===== config.mk =====
export PLATFORM = ihp-sg13g2
export DESIGN_NAME = game_progress_ctrl
export DESIGN_NICKNAME = d
export VERILOG_FILES = /design/src/rtl/game_pkg.sv /design/src/rtl/edge_detect.sv /design/src/rtl/game_progress_ctrl.sv
export SDC_FILE = /design/constraint.sdc
export NUM_CORES = 1
export LEC_CHECK = 0
export ABC_AREA = 1
export BUFFER_PORTS_ARGS = -buffer_cell sg13g2_buf_2
export CORE_MARGIN = 22
export CORE_UTILIZATION = 60
export CTS_BUF_LIST = sg13g2_buf_4 sg13g2_buf_8
export DETAILED_ROUTE_END_ITERATION = 7
export GPL_TIMING_DRIVEN = 1
export HOLD_SLACK_MARGIN = 0.02
export PLACE_DENSITY = 0.82
export SLEW_MARGIN = 10
export SYNTH_ARGS = -nofsm -noshare
export SYNTH_HDL_FRONTEND = slang
export SYNTH_SLANG_ARGS = --single-unit

===== constraint.sdc =====
create_clock -name clk -period 3.5 [get_ports clk]
set_clock_uncertainty 0.05 [all_clocks]
set_input_delay 0 -clock clk [delete_from_list [all_inputs] [get_ports clk]]
set_output_delay 0 -clock clk [all_outputs]
set_load 0.01 [all_outputs]

===== src/rtl/game_pkg.sv =====
// Shared definitions for the game progress controller: state encoding and
// the default parameter constants used by the top level.
package game_pkg;

    typedef enum logic [1:0] {
        GS_PLAY = 2'd0,
        GS_OVER = 2'd1,
        GS_WON  = 2'd2
    } game_state_t;

    localparam int DEF_NUM_ROUNDS = 5;
    localparam int DEF_SCORE_W    = 16;
    localparam int DEF_K_W        = 4;
    localparam int DEF_K_INIT     = 4;
    localparam int DEF_BASE_PTS   = 10;
    localparam int DEF_STEP_PTS   = 5;
    localparam int DEF_MAX_LIVES  = 3;

    localparam int LIVES_W = 3;

endpackage


===== src/rtl/edge_detect.sv =====
// Rising-edge detector: compares the live input against a registered copy,
// so the pulse appears in the cycle the input is first high.
module edge_detect (
    input  logic clk,
    input  logic rst_n,
    input  logic din,
    output logic pulse
);

    logic din_reg;

    // Registered copy of the input, cleared by reset so a level that is
    // already high when reset releases still counts as one edge.
    always_ff @(posedge clk) begin
        if (!rst_n) begin
            din_reg <= 1'b0;
        end else begin
            din_reg <= din;
        end
    end

    assign pulse = din & ~din_reg;

endmodule


===== src/rtl/game_progress_ctrl.sv =====
// Round/score/lives tracker for a simple quiz-style game. Events are edge
// detected, applied on the same edge they are first seen, and the best final
// score survives game restarts until rst_n.
module game_progress_ctrl
    import game_pkg::*;
#(
    parameter int NUM_ROUNDS = DEF_NUM_ROUNDS,
    parameter int SCORE_W    = DEF_SCORE_W,
    parameter int K_W        = DEF_K_W,
    parameter int K_INIT     = DEF_K_INIT,
    parameter int BASE_PTS   = DEF_BASE_PTS,
    parameter int STEP_PTS   = DEF_STEP_PTS,
    parameter int MAX_LIVES  = DEF_MAX_LIVES,
    localparam int ROUND_W   = $clog2(NUM_ROUNDS + 1)
) (
    input  logic               clk,
    input  logic               rst_n,
    input  logic               round_clear,
    input  logic               game_fail,
    input  logic               game_reset,
    output logic [ROUND_W-1:0] current_round,
    output logic [K_W-1:0]     difficulty_k,
    output logic [SCORE_W-1:0] total_score,
    output logic [SCORE_W-1:0] high_score,
    output logic [LIVES_W-1:0] lives,
    output logic [1:0]         game_state,
    output logic               score_evt
);

    // Wide enough that score + points can never wrap before saturation.
    localparam int ACC_W = SCORE_W + 33;
    localparam logic [ACC_W-1:0] SCORE_MAX = {{(ACC_W-SCORE_W){1'b0}}, {SCORE_W{1'b1}}};

    logic clear_pulse;
    logic fail_pulse;

    edge_detect u_clear_edge (
        .clk   (clk),
        .rst_n (rst_n),
        .din   (round_clear),
        .pulse (clear_pulse)
    );

    edge_detect u_fail_edge (
        .clk   (clk),
        .rst_n (rst_n),
        .din   (game_fail),
        .pulse (fail_pulse)
    );

    game_state_t        state_reg, state_next;
    logic [ROUND_W-1:0] round_reg, round_next;
    logic [K_W-1:0]     k_reg, k_next;
    logic [SCORE_W-1:0] score_reg, score_next;
    logic [SCORE_W-1:0] high_reg, high_next;
    logic [LIVES_W-1:0] lives_reg, lives_next;
    logic               evt_reg, evt_next;

    logic [ACC_W-1:0]   pts_wide;
    logic [ACC_W-1:0]   sum_wide;
    logic [SCORE_W-1:0] score_sat;

    // Points for the current round, derived arithmetically from the round
    // number, then added to the score with saturation.
    always_comb begin
        pts_wide  = ACC_W'(BASE_PTS) + ACC_W'(round_reg - 1'b1) * ACC_W'(STEP_PTS);
        sum_wide  = ACC_W'(score_reg) + pts_wide;
        score_sat = (sum_wide > SCORE_MAX) ? {SCORE_W{1'b1}} : sum_wide[SCORE_W-1:0];
    end

    // State register and all progress counters.
    always_ff @(posedge clk) begin
        if (!rst_n) begin
            state_reg <= GS_PLAY;
            round_reg <= ROUND_W'(1);
            k_reg     <= K_W'(K_INIT);
            score_reg <= '0;
            high_reg  <= '0;
            lives_reg <= LIVES_W'(MAX_LIVES);
            evt_reg   <= 1'b0;
        end else begin
            state_reg <= state_next;
            round_reg <= round_next;
            k_reg     <= k_next;
            score_reg <= score_next;
            high_reg  <= high_next;
            lives_reg <= lives_next;
            evt_reg   <= evt_next;
        end
    end

    // Next-state logic: game_reset first, then clear (which wins over a
    // simultaneous fail); terminal states ignore events entirely.
    always_comb begin
        state_next = state_reg;
        round_next = round_reg;
        k_next     = k_reg;
        score_next = score_reg;
        high_next  = high_reg;
        lives_next = lives_reg;
        evt_next   = 1'b0;

        if (game_reset) begin
            state_next = GS_PLAY;
            round_next = ROUND_W'(1);
            k_next     = K_W'(K_INIT);
            score_next = '0;
            lives_next = LIVES_W'(MAX_LIVES);
        end else if (state_reg == GS_PLAY) begin
            if (clear_pulse) begin
                score_next = score_sat;
                evt_next   = (score_sat != score_reg);
                if (round_reg < ROUND_W'(NUM_ROUNDS)) begin
                    round_next = round_reg + 1'b1;
                    k_next     = (k_reg == {K_W{1'b1}}) ? k_reg : k_reg + 1'b1;
                end else begin
                    state_next = GS_WON;
                    if (score_sat > high_reg) begin
                        high_next = score_sat;
                    end
                end
            end else if (fail_pulse) begin
                lives_next = lives_reg - 1'b1;
                if (lives_reg == LIVES_W'(1)) begin
                    state_next = GS_OVER;
                    if (score_reg > high_reg) begin
                        high_next = score_reg;
                    end
                end
            end
        end
    end

    assign current_round = round_reg;
    assign difficulty_k  = k_reg;
    assign total_score   = score_reg;
    assign high_score    = high_reg;
    assign lives         = lives_reg;
    assign game_state    = state_reg;
    assign score_evt     = evt_reg;

endmodule

; Word-level counts from Yosys, hierarchy flattened
; Cells that the tools add are included.
; W data, S select, Z words.
[word_totals]
regBits = 47
inputBits = 5
output_inout_bits = 45
elab_cells = 57
[classes]
n_addsub = 6
multipliers = 1
order_cmp = 4
eq_ne = 5
mux = 11
bitwise_logic = 9
reduce_logical = 12
[op_table]
columns = op, count
row1 = $mux W16, 7
row2 = $gt A49 B16 Y1 const B, 1
row3 = $gt A16 B16 Y1, 2
row4 = $add A17 B9 Y18, 1
row5 = $ne A16 B16 Y1, 1
row6 = $add A5 B8 Y9 const A, 1
row7 = $mul A4 B4 Y8 const B, 1
row8 = $mux W2, 4
row9 = $reduce_and A4 Y1, 2
row10 = $not A1 Y1, 7
row11 = $reduce_and A7 Y1, 1
row12 = $reduce_and A3 Y1, 2
row13 = $reduce_bool A2 Y1, 3
row14 = $add A4 B1 Y4 const B, 1
row15 = $eq A4 B4 Y1 const B, 1
row16 = $reduce_or A4 Y1, 1
row17 = $sub A3 B1 Y4 const B, 1
row18 = $add A3 B1 Y3 const B, 1
row19 = $eq A3 B1 Y1 const B, 1
row20 = $lt A3 B3 Y1 const B, 1
row21 = $sub A3 B1 Y3 const B, 1
row22 = $and A1 B1 Y1, 2
row23 = $logic_not A2 Y1, 1
row24 = $ne A2 B1 Y1 const B, 1
row25 = 3 further kinds, 3

; Depth between registers and ports, before layout
; Gate-level depths: netlist of the first run.
[logic_depth]
depth_word = 10
depth_mapped = 44
depth_no_buf = 41

; By module
; From an unflattened synthesis of the first run, not the netlist that was laid out.
[unflattened]
hier_cells = 611
area_unflattened_um2 = 7248.1
[modules_own_cells]
columns = mod, n_inst, cells_per_inst, area_per_inst_um2, seq_area_each_um2
row1 = game_progress_ctrl, 1, 599, 7063.0, 2204.5
row2 = edge_detect, 2, 6, 92.5, 49.0

; Worst setup path before layout of the first run
; No wires, ideal clock.
[synth_timing]
path_kind = flip-flop to flip-flop
start = register round_reg[0], in the netlist current_round[0]
end = register high_reg[15], in the netlist high_score[15]
setup_ns = 0.118
arrival_ns = 2.872
required_ns = 3.332
path_slack_ns = 0.460
path_stages_with_launch = 38
n_path_buf = 4
period_less_slack_ns = 3.040
path_cell_list = dfrbpq_1 > buf_8 > nor2_2 > nor2_2 > inv_2 > nand2_2 > nand2_2 > o21ai_1 > xnor2_1 > xor2_1 > xor2_1 > nand2_1 > nand2_2 > nand2_2 > nand2_2 > nand2_2 > nand2_2 > nand2_2 > (+2 left out) > nand2_2 > nand2_2 > nand2_2 > nand2_2 > buf_8 > buf_16 > nand3_1 > nor2_2 > nor2_2 > nand3_1 > nor2b_2 > nand3b_1 > nand2_2 > nand2_2 > nand2_2 > buf_8 > nand2_2 > nor2b_2
[synth_via]
elab_chain_len = 9
elab_cells_between_ends = 14
classes_between = add/sub (3) / mul (1) / order compare (3) / eq/ne (2) / mux (4) / reduce/logical (1)
[synth_lines]
columns = element, line_no
row1 = from (decl), game_progress_ctrl.sv:52  ; logic [ROUND_W-1:0] round_reg, round_next;
row2 = from (signal assigned), game_progress_ctrl.sv:83  ; round_reg <= round_next;
row3 = $sub A3 B1 Y4, game_progress_ctrl.sv:66  ; pts_wide = ACC_W'(BASE_PTS) + ACC_W'(round_reg - 1'b1) * ACC_W'(STEP_PTS);
row4 = $mul A4 B4 Y8, game_progress_ctrl.sv:66
row5 = $add A5 B8 Y9, game_progress_ctrl.sv:66
row6 = $add A17 B9 Y18, game_progress_ctrl.sv:67  ; sum_wide = ACC_W'(score_reg) + pts_wide;
row7 = $gt A49 B16 Y1, game_progress_ctrl.sv:68  ; score_sat = (sum_wide > SCORE_MAX) ? {SCORE_W{1'b1}} : sum_wide[SCORE_W-1:0];
row8 = $mux W16, game_progress_ctrl.sv:68
row9 = $gt A16 B16 Y1 or $mux W16 (tied branches), game_progress_ctrl.sv:118  ; if (score_sat > high_reg) begin
row10 = $ne A2 B1 Y1 (no source line) or $mux W16 (tied branches), --
row11 = $reduce_and A7 Y1 (no source line) or $mux W16 (tied branches), --
row12 = to (signal assigned), game_progress_ctrl.sv:86  ; high_reg <= high_next;
row13 = to (decl), game_progress_ctrl.sv:55  ; logic [SCORE_W-1:0] high_reg, high_next;
; Parallel ways exist; a longest one is shown, timed or not. The select of a mux whose other input is x is not followed.
; A chain may end at the register's enable or synchronous reset.

; Final worst setup path of the first run
[layout_timing]
start = register round_reg[0], in the netlist current_round[0]
end = register high_reg[12], in the netlist high_score[12]
; The elaborated chain is that of the path after synthesis.

==> results of run 1 <==
==> cells by family (layout without fill, tap and decap cells) <==
| kind of cell | Yosys count | after routing | share of synthesized area |
|---|---|---|---|
| other | 1 | 47 | 0.0009968 |
| AOI/OAI and AO/OA | 110 | 110 | 0.1417 |
| DFF | 47 | 47 | 0.3162 |
| xor gates and xnor gates | 34 | 34 | 0.06778 |
| buffers and inverters | 96 | 204 | 0.09420 |
| and+or+nand+nor | 323 | 323 | 0.3790 |
==> how the worst max path moves through the flow <==
stage	cells past startpoint	from	end
global placement	38	current_round[0]	high_score[1]
global route	38	current_round[1]	high_score[13]
finish	38	current_round[0]	high_score[12]
CTS	38	current_round[0]	high_score[14]
floorplan	37	current_round[0]	high_score[15]
detailed placement	38	current_round[0]	high_score[0]
==> timing repair <==
| action | 4_1_cts | 5_1_grt |
|---|---|---|
| setup buffers | 5 | 35 |
| hold endpoints to repair | 7 | 0 |
| gates cloned | 0 | 0 |
| gates resized for setup | 2 | 28 |
| endpoints found under the setup margin | 16 | 16 |
| hold buffers | 3 | 0 |
| pin swaps | 2 | 23 |
==> cell usage in the layout, fill, tap and decap left out <==
master	instances
tiehi	47
nor4_1	1
inv_2	3
o21ai_1	45
dlygate4sd3_1	3
nand4_1	4
buf_1	62
nor3_2	1
nor2b_1	13
nand3_1	46
xnor2_1	23
inv_1	66
nor3_1	7
dfrbpq_1	44
nand2_1	95
a221oi_1	2
buf_2	53
nand2_2	46
buf_4	11
inv_4	1
and2_1	3
nand3b_1	4
buf_8	5
nand2b_1	8
nor2_2	9
a21oi_2	3
dfrbpq_2	3
xor2_1	11
nor2_1	69
a22oi_1	10
a21oi_1	50
nor2b_2	17
==> through the flow <==
step | instance area (µm²) | setup TNS, ps
2_1_floorplan | 7615 | 0
3_3_place_gp | 8063 | 0
3_5_place_dp | 8063 | -1143
4_1_cts | 8290 | 0
5_1_grt | 8660 | -3168
6_report | 8660 | 0
==> worst register-to-register path: cells and delay by family, from the launching register on <==
family | cells | stage delay [ps]
buffers and inverters | 7 | 680
AO/OA/AOI/OAI | 1 | 190
flip-flops | 1 | 220
AND/OR/NAND/NOR | 29 | 1940
XOR/XNOR | 1 | 210
==> final cells by class <==
cell class                 instances  area, µm²  share of cell area
clock inverter                     1      5.443           0.0006285
multi-input combinational        467       4362              0.5037
timing repair buffer             125       1127              0.1301
tie                               47      341.1             0.03939
inverter                          69      386.5             0.04463
sequential                        47       2308              0.2665
clock buffer                       9      130.6             0.01508
==> power by group through the flow <==
stage               Sequential (mW)  Combinational [mW]  Clock, mW
floorplan                     0.783               0.285          0
global placement              0.786               0.372          0
detailed placement            0.787               0.382          0
CTS                           0.777               0.388      0.226
global route                  0.780               0.467      0.242
finish                        0.777               0.423      0.219
==> routing by layer <==
| metal | up-vias | wire length, µm | track usage |
|---|---|---|---|
| Metal3 | 171 | 7057 | 0.1413 |
| Metal5 | - | 0 | 0 |
| Metal1 | 2253 | - | - |
| Metal2 | 1941 | 8247 | 0.2278 |
| Metal4 | 0 | 909 | 0 |
==> results.txt, run 1 <==
Worst slack, placed: -97.28 ps
Tapcell Cnt: 0
Crit path buf inv count: 7
Final-report hold violation count: 0
Mapped Area: 7281 µm²
Sequential element share of the synthesized area: 0.3162
Syn_area_per_cell: 11.92 µm²
TritonCTS clock tree: built
Vias in the first global route: 4084
WL final: 16.21 mm
Slowest stage delay, CP: 220 ps
Initial DRC Count: 356
Peak VDD IR: 2545 µV
H-tree levels: 3
Final setup violation count: 0
CP most frequent cell: nand2_2
Max Slew Vio Count: 0
Final design utilization: 0.7444
Num CTS Buffers: 9
Worst Hold Class: input port to flop
First-pass GRT wire length: 25.16 mm
ANT cells: 0
Worst-Margin Slew: 330.3 ps
RR Endpoint: high_score[12]
Hold slack: 121.3 ps
Post-synthesis register bit count: 47
Clock Root Buffer: buf_4
Die ar.: 23770 µm²
Top post-synthesis cells by count: nand2_1, nor2_1, inv_1, a21oi_1, dfrbpq_1
Port Buffers: 49
Worst R2R Start: current_round[0]
R2R setup slack: 80 ps
Cell leakage power: 231.1 nW
Power share of the combinational group: 0.298
Unrepaired setup endpoints after global routing: true
Setup WS post-layout: 83.02 ps
GR Overflow Total: 0
Initial antenna violation count: 0
Largest delay share family, worst path: simple AND/OR/NAND/NOR gates
Worst Path Required: 3560 ps
Max FO, Critical Path: 8
Power share of the sequential group: 0.548
Main flop type after synthesis: dfrbpq_1
Clock Tree Buf Depth: 2
Drt drc: 0
Clk network pwr share: 0.154
Max cap viols: 0
Total Routing Usage GR: 0.08978
Crit path time final: 3417 ps
Most common cell in the synthesized netlist: nand2_1
F_max: 292.7 MHz
Share of layout cells above drive strength 1: 0.1987
Chip height: 154.2 µm
Critical path class: flop to flop
R2R cell count: 38
Switching share of total power: 0.2766
TritonRoute pass-1 iters: 4
DRT antenna net count: 0
Largest net degree at the start of global routing: 9
HPWL Detailed: 12.63 mm
YS warnings: 1
Pwr per Cell Area: 163.8 nW/µm²
Net Sw Power: 0.3925 mW
Worst Setup Start Kind: flop
CP max-delay cell: dfrbpq_2
Outcome: complete, no violations
Post-synthesis cell type count: 29
Number of fill cells: 571
Nets: 771
Worst slew margin: 0.8683
P&R area growth vs syn: 18.94%
Initial core utilization: 0.6259
GPL Wtd Cong: 0.5209
Worst setup EP type: flop
Synth area leaders: dfrbpq_1, nand2_1, nor2_1, a21oi_1, nand2_2
IO Pins: 50
Final Cycle Share: 0.9763
Max-fanout violation count: 0
Power Total: 1.419 mW
Int Pwr: 1.026 mW
Vias: 4365
Worst EP arrival: 3470 ps
Hold path endpoint: total_score[13]
Core Box Area: 11630 µm²
Worst hold path depth: 6
FP Rows: 28
Vias/cell: 5.706
Clk sink count: 47
Leading area contributor after synthesis: dfrbpq_1
Share of the synthesized area in the top cell type: 0.3162
Die Wd: 154.2 µm
Routed WL per cell: 21.19 µm
Worst-path clk slew: 50 ps
Placed Cells: 712
Post-route insts no fill: 765
Post-synthesis cell count: 611
Hold Crit Start: game_reset
Worst-Skew Late Latency: 230 ps
Note: power is estimated with default switching activity, not from simulation.
==> run 2: changes to the inputs <==
- BUFFER_PORTS_ARGS: -buffer_cell sg13g2_buf_2 -> -buffer_cell sg13g2_buf_4
- SYNTH_HIERARCHICAL: default -> 1
==> run 2 against run 1 <==
  * Wire length is 3.6% lower
  * Area after synthesis fell by 0.45%
  * Total power shrank 13%
  * Highest routed layer unchanged
  * Clock-buffer cell count did not move
  * Sequential share of layout area fell by 0.59 points
  * Core utilization increased by 2.0 points
  * Synthesized cell count unchanged
  * Non-clock buffer count decreased by 8
  * Die area fell by 0.32%
==> results.txt, run 2 <==
Synth area leaders: dfrbpq_1, nand2_1, nor2_1, nand2_2, a21oi_1
Worst Path Required: 3560 ps
Max cap viols: 0
Mapped Area: 7249 µm²
Max Slew Vio Count: 0
Port Buffers: 49
Cell leakage power: 226.4 nW
Worst hold path depth: 4
Clock Tree Buf Depth: 2
First-pass GRT wire length: 24.49 mm
Worst R2R Start: current_round[0]
GR Overflow Total: 0
Int Pwr: 0.9357 mW
Clock Root Buffer: buf_4
Worst setup EP type: flop
Num CTS Buffers: 9
Top post-synthesis cells by count: nand2_1, nor2_1, inv_1, a21oi_1, dfrbpq_1
Switching share of total power: 0.2383
Chip height: 153.9 µm
Syn_area_per_cell: 11.86 µm²
Largest net degree at the start of global routing: 9
H-tree levels: 3
YS warnings: 5
Share of layout cells above drive strength 1: 0.2048
Power share of the sequential group: 0.606
Number of fill cells: 554
Die Wd: 153.9 µm
Final Cycle Share: 0.9895
RR Endpoint: high_score[2]
F_max: 288.7 MHz
P&R area growth vs syn: 22.10%
Initial core utilization: 0.6258
Peak VDD IR: 1732 µV
Design Area, Final: 8851 µm²
Clk sink count: 47
Crit path time final: 3463 ps
R2R cell count: 39
Leading area contributor after synthesis: dfrbpq_1
Post-synthesis register bit count: 47
Clk network pwr share: 0.178
DRT antenna net count: 0
Initial DRC Count: 340
HPWL Detailed: 12.14 mm
Critical path class: flop to flop
Sequential element share of the synthesized area: 0.3177
Hold Crit Start: rst_n
Core Box Area: 11580 µm²
Worst-path clk slew: 50 ps
GPL Wtd Cong: 0.5114
WL final: 15.63 mm
Initial antenna violation count: 0
Worst slew margin: 0.8181
Worst-Margin Slew: 456.1 ps
Tapcell Cnt: 0
Final TNS setup: 0 ps
Routed WL per cell: 20.78 µm
Power share of the combinational group: 0.216
Final-report hold violation count: 0
Net Sw Power: 0.2929 mW
Total Routing Usage GR: 0.08824
Crit path buf inv count: 5
Outcome: complete, no violations
Max-fanout violation count: 0
Worst EP arrival: 3530 ps
IO Pins: 50
Worst Hold Class: input port to flop
CP max-delay cell: dfrbpq_2
Unrepaired setup endpoints after global routing: true
ANT cells: 0
Worst Setup Start Kind: flop
Hold path endpoint: high_score[12]
Slowest stage delay, CP: 240 ps
FP Rows: 28
Worst-Skew Late Latency: 230 ps
Most frequent cells in the layout: nand2_1, nor2_1, inv_1
Sequential cell area: 2306 µm²
Main flop type after synthesis: dfrbpq_1
Vias/cell: 5.649
Vias in the first global route: 3981
Multi-input combinational cell area: 4262 µm²
Largest delay share family, worst path: simple AND/OR/NAND/NOR gates
Pwr per Cell Area: 138.8 nW/µm²
Post-synthesis cell type count: 32
TritonCTS clock tree: built
Vias: 4248
Commonest non-fill, non-tap cell in the layout: nand2_1
CP most frequent cell: nand2_2
Final setup violation count: 0
Final design utilization: 0.7641
Post-synthesis cell count: 611
Nets: 758
Setup WS post-layout: 36.79 ps
TritonRoute pass-1 iters: 4
Max FO, Critical Path: 8
Worst slack, placed: -80.09 ps
R2R setup slack: 40 ps
Die ar.: 23690 µm²
Share of the synthesized area in the top cell type: 0.3177
Drt drc: 0
Cell area after placement: 8179 µm²
Most common cell in the synthesized netlist: nand2_1
run 2: changes by cell type in the layout (fill, tap and decap cells not counted), moves of 3 or more:
cell	delta
buf_1	-9
nor2b_2	-6
o21ai_1	-4
inv_2	+4
buf_2	-53
nand3b_1	-4
nand2_1	-7
nand3_1	-7
nand2_2	+7
dlygate4sd3_1	+3
nor2b_1	+4
buf_4	+50
run 2: logic make-up (layout without fill, tap and decap cells):
logic type | after synthesis | in the layout | share of synthesized area
other cells | 3 | 47 | 0.003004
buf+inv | 104 | 201 | 0.1016
flops | 47 | 47 | 0.3177
simple gates | 315 | 315 | 0.3690
compound gates | 109 | 109 | 0.1426
xor+xnor | 33 | 33 | 0.06609
run 2: power by group through the flow:
stage / sequential, mW / combinational (mW) / clock, mW
2_1_floorplan: 0.750 / 0.181 / 0
3_3_place_gp: 0.754 / 0.230 / 0
3_5_place_dp: 0.755 / 0.235 / 0
4_1_cts: 0.744 / 0.240 / 0.229
5_1_grt: 0.745 / 0.291 / 0.247
6_report: 0.745 / 0.265 / 0.219
run 2: layer usage:
metal | track usage | up-vias | wire, µm
Metal3 | 0.1393 | 160 | 6777
Metal1 | - | 2217 | -
Metal5 | 0 | - | 0
Metal4 | 0 | 0 | 1000
Metal2 | 0.2237 | 1871 | 7849
run 2: worst min-delay path, cell delays in order:
cell     delay [ps]
buf_4            70
buf_1           150
nand2_1          70
nor2b_1          30
run 2: final cells by class:
cell class / count / share of cell area
multi-input cells: 457 / 0.4815
tie cells: 47 / 0.03854
clock buffers: 9 / 0.01476
repair buffers: 117 / 0.1558
inverters: 74 / 0.04818
flip-flops and latches: 47 / 0.2606
clock inverters: 1 / 0.0006150
run 2: what timing repair did:
| item | CTS | global route |
|---|---|---|
| hold endpoints to repair | 3 | 0 |
| setup buffers | 0 | 33 |
| hold buffers | 6 | 0 |
| gates resized for setup | 3 | 38 |
| endpoints found under the setup margin | 12 | 16 |
| gates cloned | 0 | 0 |
| pin swaps | 1 | 14 |
run 2: worst max path at each step:
stage	end	depth (start not counted)	startpoint
2_1_floorplan	high_score[6]	38	current_round[0]
3_3_place_gp	high_score[0]	36	current_round[0]
3_5_place_dp	high_score[2]	36	current_round[0]
4_1_cts	high_score[2]	36	current_round[0]
5_1_grt	high_score[3]	39	current_round[0]
6_report	high_score[2]	39	current_round[0]
run 2: stage by stage:
stage               hold slack, ps  cells  total power, mW
floorplan                    25.01    655           0.9310
global placement             95.46    703           0.9847
detailed placement           98.07    703           0.9893
CTS                          45.89    719            1.213
global route                 49.37    752            1.283
finish                       59.04    752            1.229
==> run 3: changes to the inputs <==
- SYNTH_HIERARCHICAL: 1 -> default
==> run 3 against run 2 <==
  * Wire length increased by 5.6%
  * Total power increased by 17%
  * Core utilization increased by 0.10 points
  * Clock power about the same
  * Highest routed layer is now Metal5
  * Setup slack improved by 98 ps
  * Via count increased by 4.1%
  * Die area increased by 0.32%
  * Largest power group unchanged
  * Critical path depth decreased by 2
  * Cell area increased by 0.57%
  * Critical endpoint unchanged
  * Fmax increased by 2.9%
==> results.txt, run 3 (synthesis results as in run 1) <==
Die Wd: 154.2 µm
IO Pins: 50
HPWL Detailed: 12.61 mm
WL Metal3: 6.953 mm
Max cap viols: 0
CP most frequent cell: nand2_2
Setup WS post-layout: 134.4 ps
FP Rows: 28
RR Endpoint: high_score[2]
Clock Root Buffer: buf_4
WL final: 16.50 mm
Worst slack, placed: -62.32 ps
Pwr per Cell Area: 161.4 nW/µm²
Initial core utilization: 0.6259
Worst Hold Class: input port to flop
Max-fanout violation count: 0
Critical path class: flop to flop
Nets: 765
Hold path endpoint: high_score[0]
Port Buffers: 49
ANT cells: 0
Routed WL per cell: 21.73 µm
Design Area, Final: 8901 µm²
Metal4 WL: 1.407 mm
Clock Tree Buf Depth: 2
Worst hold path depth: 4
Initial antenna violation count: 0
Most frequent cells in the layout: nand2_1, nor2_1, inv_1
Placed Cells: 716
Power Total: 1.437 mW
Hold slack: 73.68 ps
Unrepaired setup endpoints after global routing: true
Worst R2R Start: current_round[0]
Largest net degree at the start of global routing: 9
Cell area after placement: 8314 µm²
Final TNS setup: 0 ps
Cell leakage power: 224.0 nW
Crit path time final: 3366 ps
Final-report hold violation count: 0
Num CTS Buffers: 9
Die ar.: 23770 µm²
Peak VDD IR: 4029 µV
Slowest stage delay, CP: 220 ps
F_max: 297.1 MHz
Worst Setup Start Kind: flop
First-pass GRT wire length: 25.17 mm
Tapcell Cnt: 0
P&R area growth vs syn: 22.25%
Final Cycle Share: 0.9616
Chip height: 154.2 µm
Metal2 Wirelength: 8.118 mm
Share of layout cells above drive strength 1: 0.2082
CP max-delay cell: dfrbpq_2
Core Box Area: 11630 µm²
R2R setup slack: 130 ps
Vias in the first global route: 4005
Drt drc: 0
Vias: 4423
Post-route insts no fill: 759
Hold Crit Start: rst_n
Initial DRC Count: 404
Final design utilization: 0.7651
Worst setup EP type: flop
Max Slew Vio Count: 0
DRT antenna net count: 0
Worst slew margin: 0.8698
H-tree levels: 3
GPL Wtd Cong: 0.5158
Worst-path clk slew: 50 ps
GR Overflow Total: 0
R2R cell count: 37
Final setup violation count: 0
Max FO, Critical Path: 8
Worst Path Required: 3560 ps
Clk sink count: 47
TritonCTS clock tree: built
Worst-Margin Slew: 326.6 ps
Total Routing Usage GR: 0.09193
Outcome: complete, no violations
Worst-Skew Late Latency: 240 ps
Vias/cell: 5.827
TritonRoute pass-1 iters: 5
Worst EP arrival: 3430 ps
Commonest non-fill, non-tap cell in the layout: nand2_1
run 3: changes by cell type in the layout (fill, tap and decap cells not counted), moves of 4 or more:
| cell | change |
|---|---|
| dlygate4sd3_1 | -4 |
| nor2b_1 | -4 |
| nor2b_2 | +6 |
| nand3b_1 | +4 |
| buf_1 | +7 |
| nand3_1 | +7 |
| o21ai_1 | +4 |
run 3: layout make-up:
cell class / instances / area [µm²]
multi-input cells: 467 / 4384
fillers: 550 / 2732
flip-flops and latches: 47 / 2308
repair buffers: 119 / 1339
inverters: 69 / 393.7
tie cells: 47 / 341.1
clock buffers: 9 / 130.6
clock inverters: 1 / 5.443
run 3: worst max-delay path, delay by kind of cell (launching register included):
| family | cells | cell delay (ps) |
|---|---|---|
| simple gates | 29 | 1910 |
| xor+xnor | 4 | 600 |
| buf+inv | 3 | 330 |
| flops | 1 | 220 |
| compound gates | 1 | 140 |
run 3: worst max-delay path by stage:
stage | startpoint | end | slack, ps | cells past startpoint
after floorplan | current_round[0] | high_score[15] | 460 | 37
after global placement | current_round[0] | high_score[1] | 60 | 38
after detailed placement | current_round[0] | high_score[11] | -60 | 39
after CTS | current_round[0] | high_score[11] | 0.02 | 38
after global routing | current_round[0] | high_score[1] | -100 | 35
final | current_round[0] | high_score[2] | 130 | 37
run 3: repair_timing:
item	in CTS	in global routing
setup endpoints to repair	16	16
resized for setup	3	43
gates cloned	0	0
hold buffers	2	0
endpoints found under the hold margin	2	0
setup buffers	1	30
pin swaps	1	29
run 3: report_power, final:
group | switching [mW] | total, mW | internal (mW)
logic | 0.251 | 0.439 | 0.188
clock network | 0.124 | 0.219 | 0.0956
registers | 0.0223 | 0.778 | 0.756
run 3: metal layers:
metal,vias to the layer above,global-route usage,part of all wire
Metal4,2,0.004470,0.085
Metal2,1943,0.2377,0.49
Metal3,239,0.1379,0.42
Metal5,-,0,0.00097
Metal1,2239,-,-
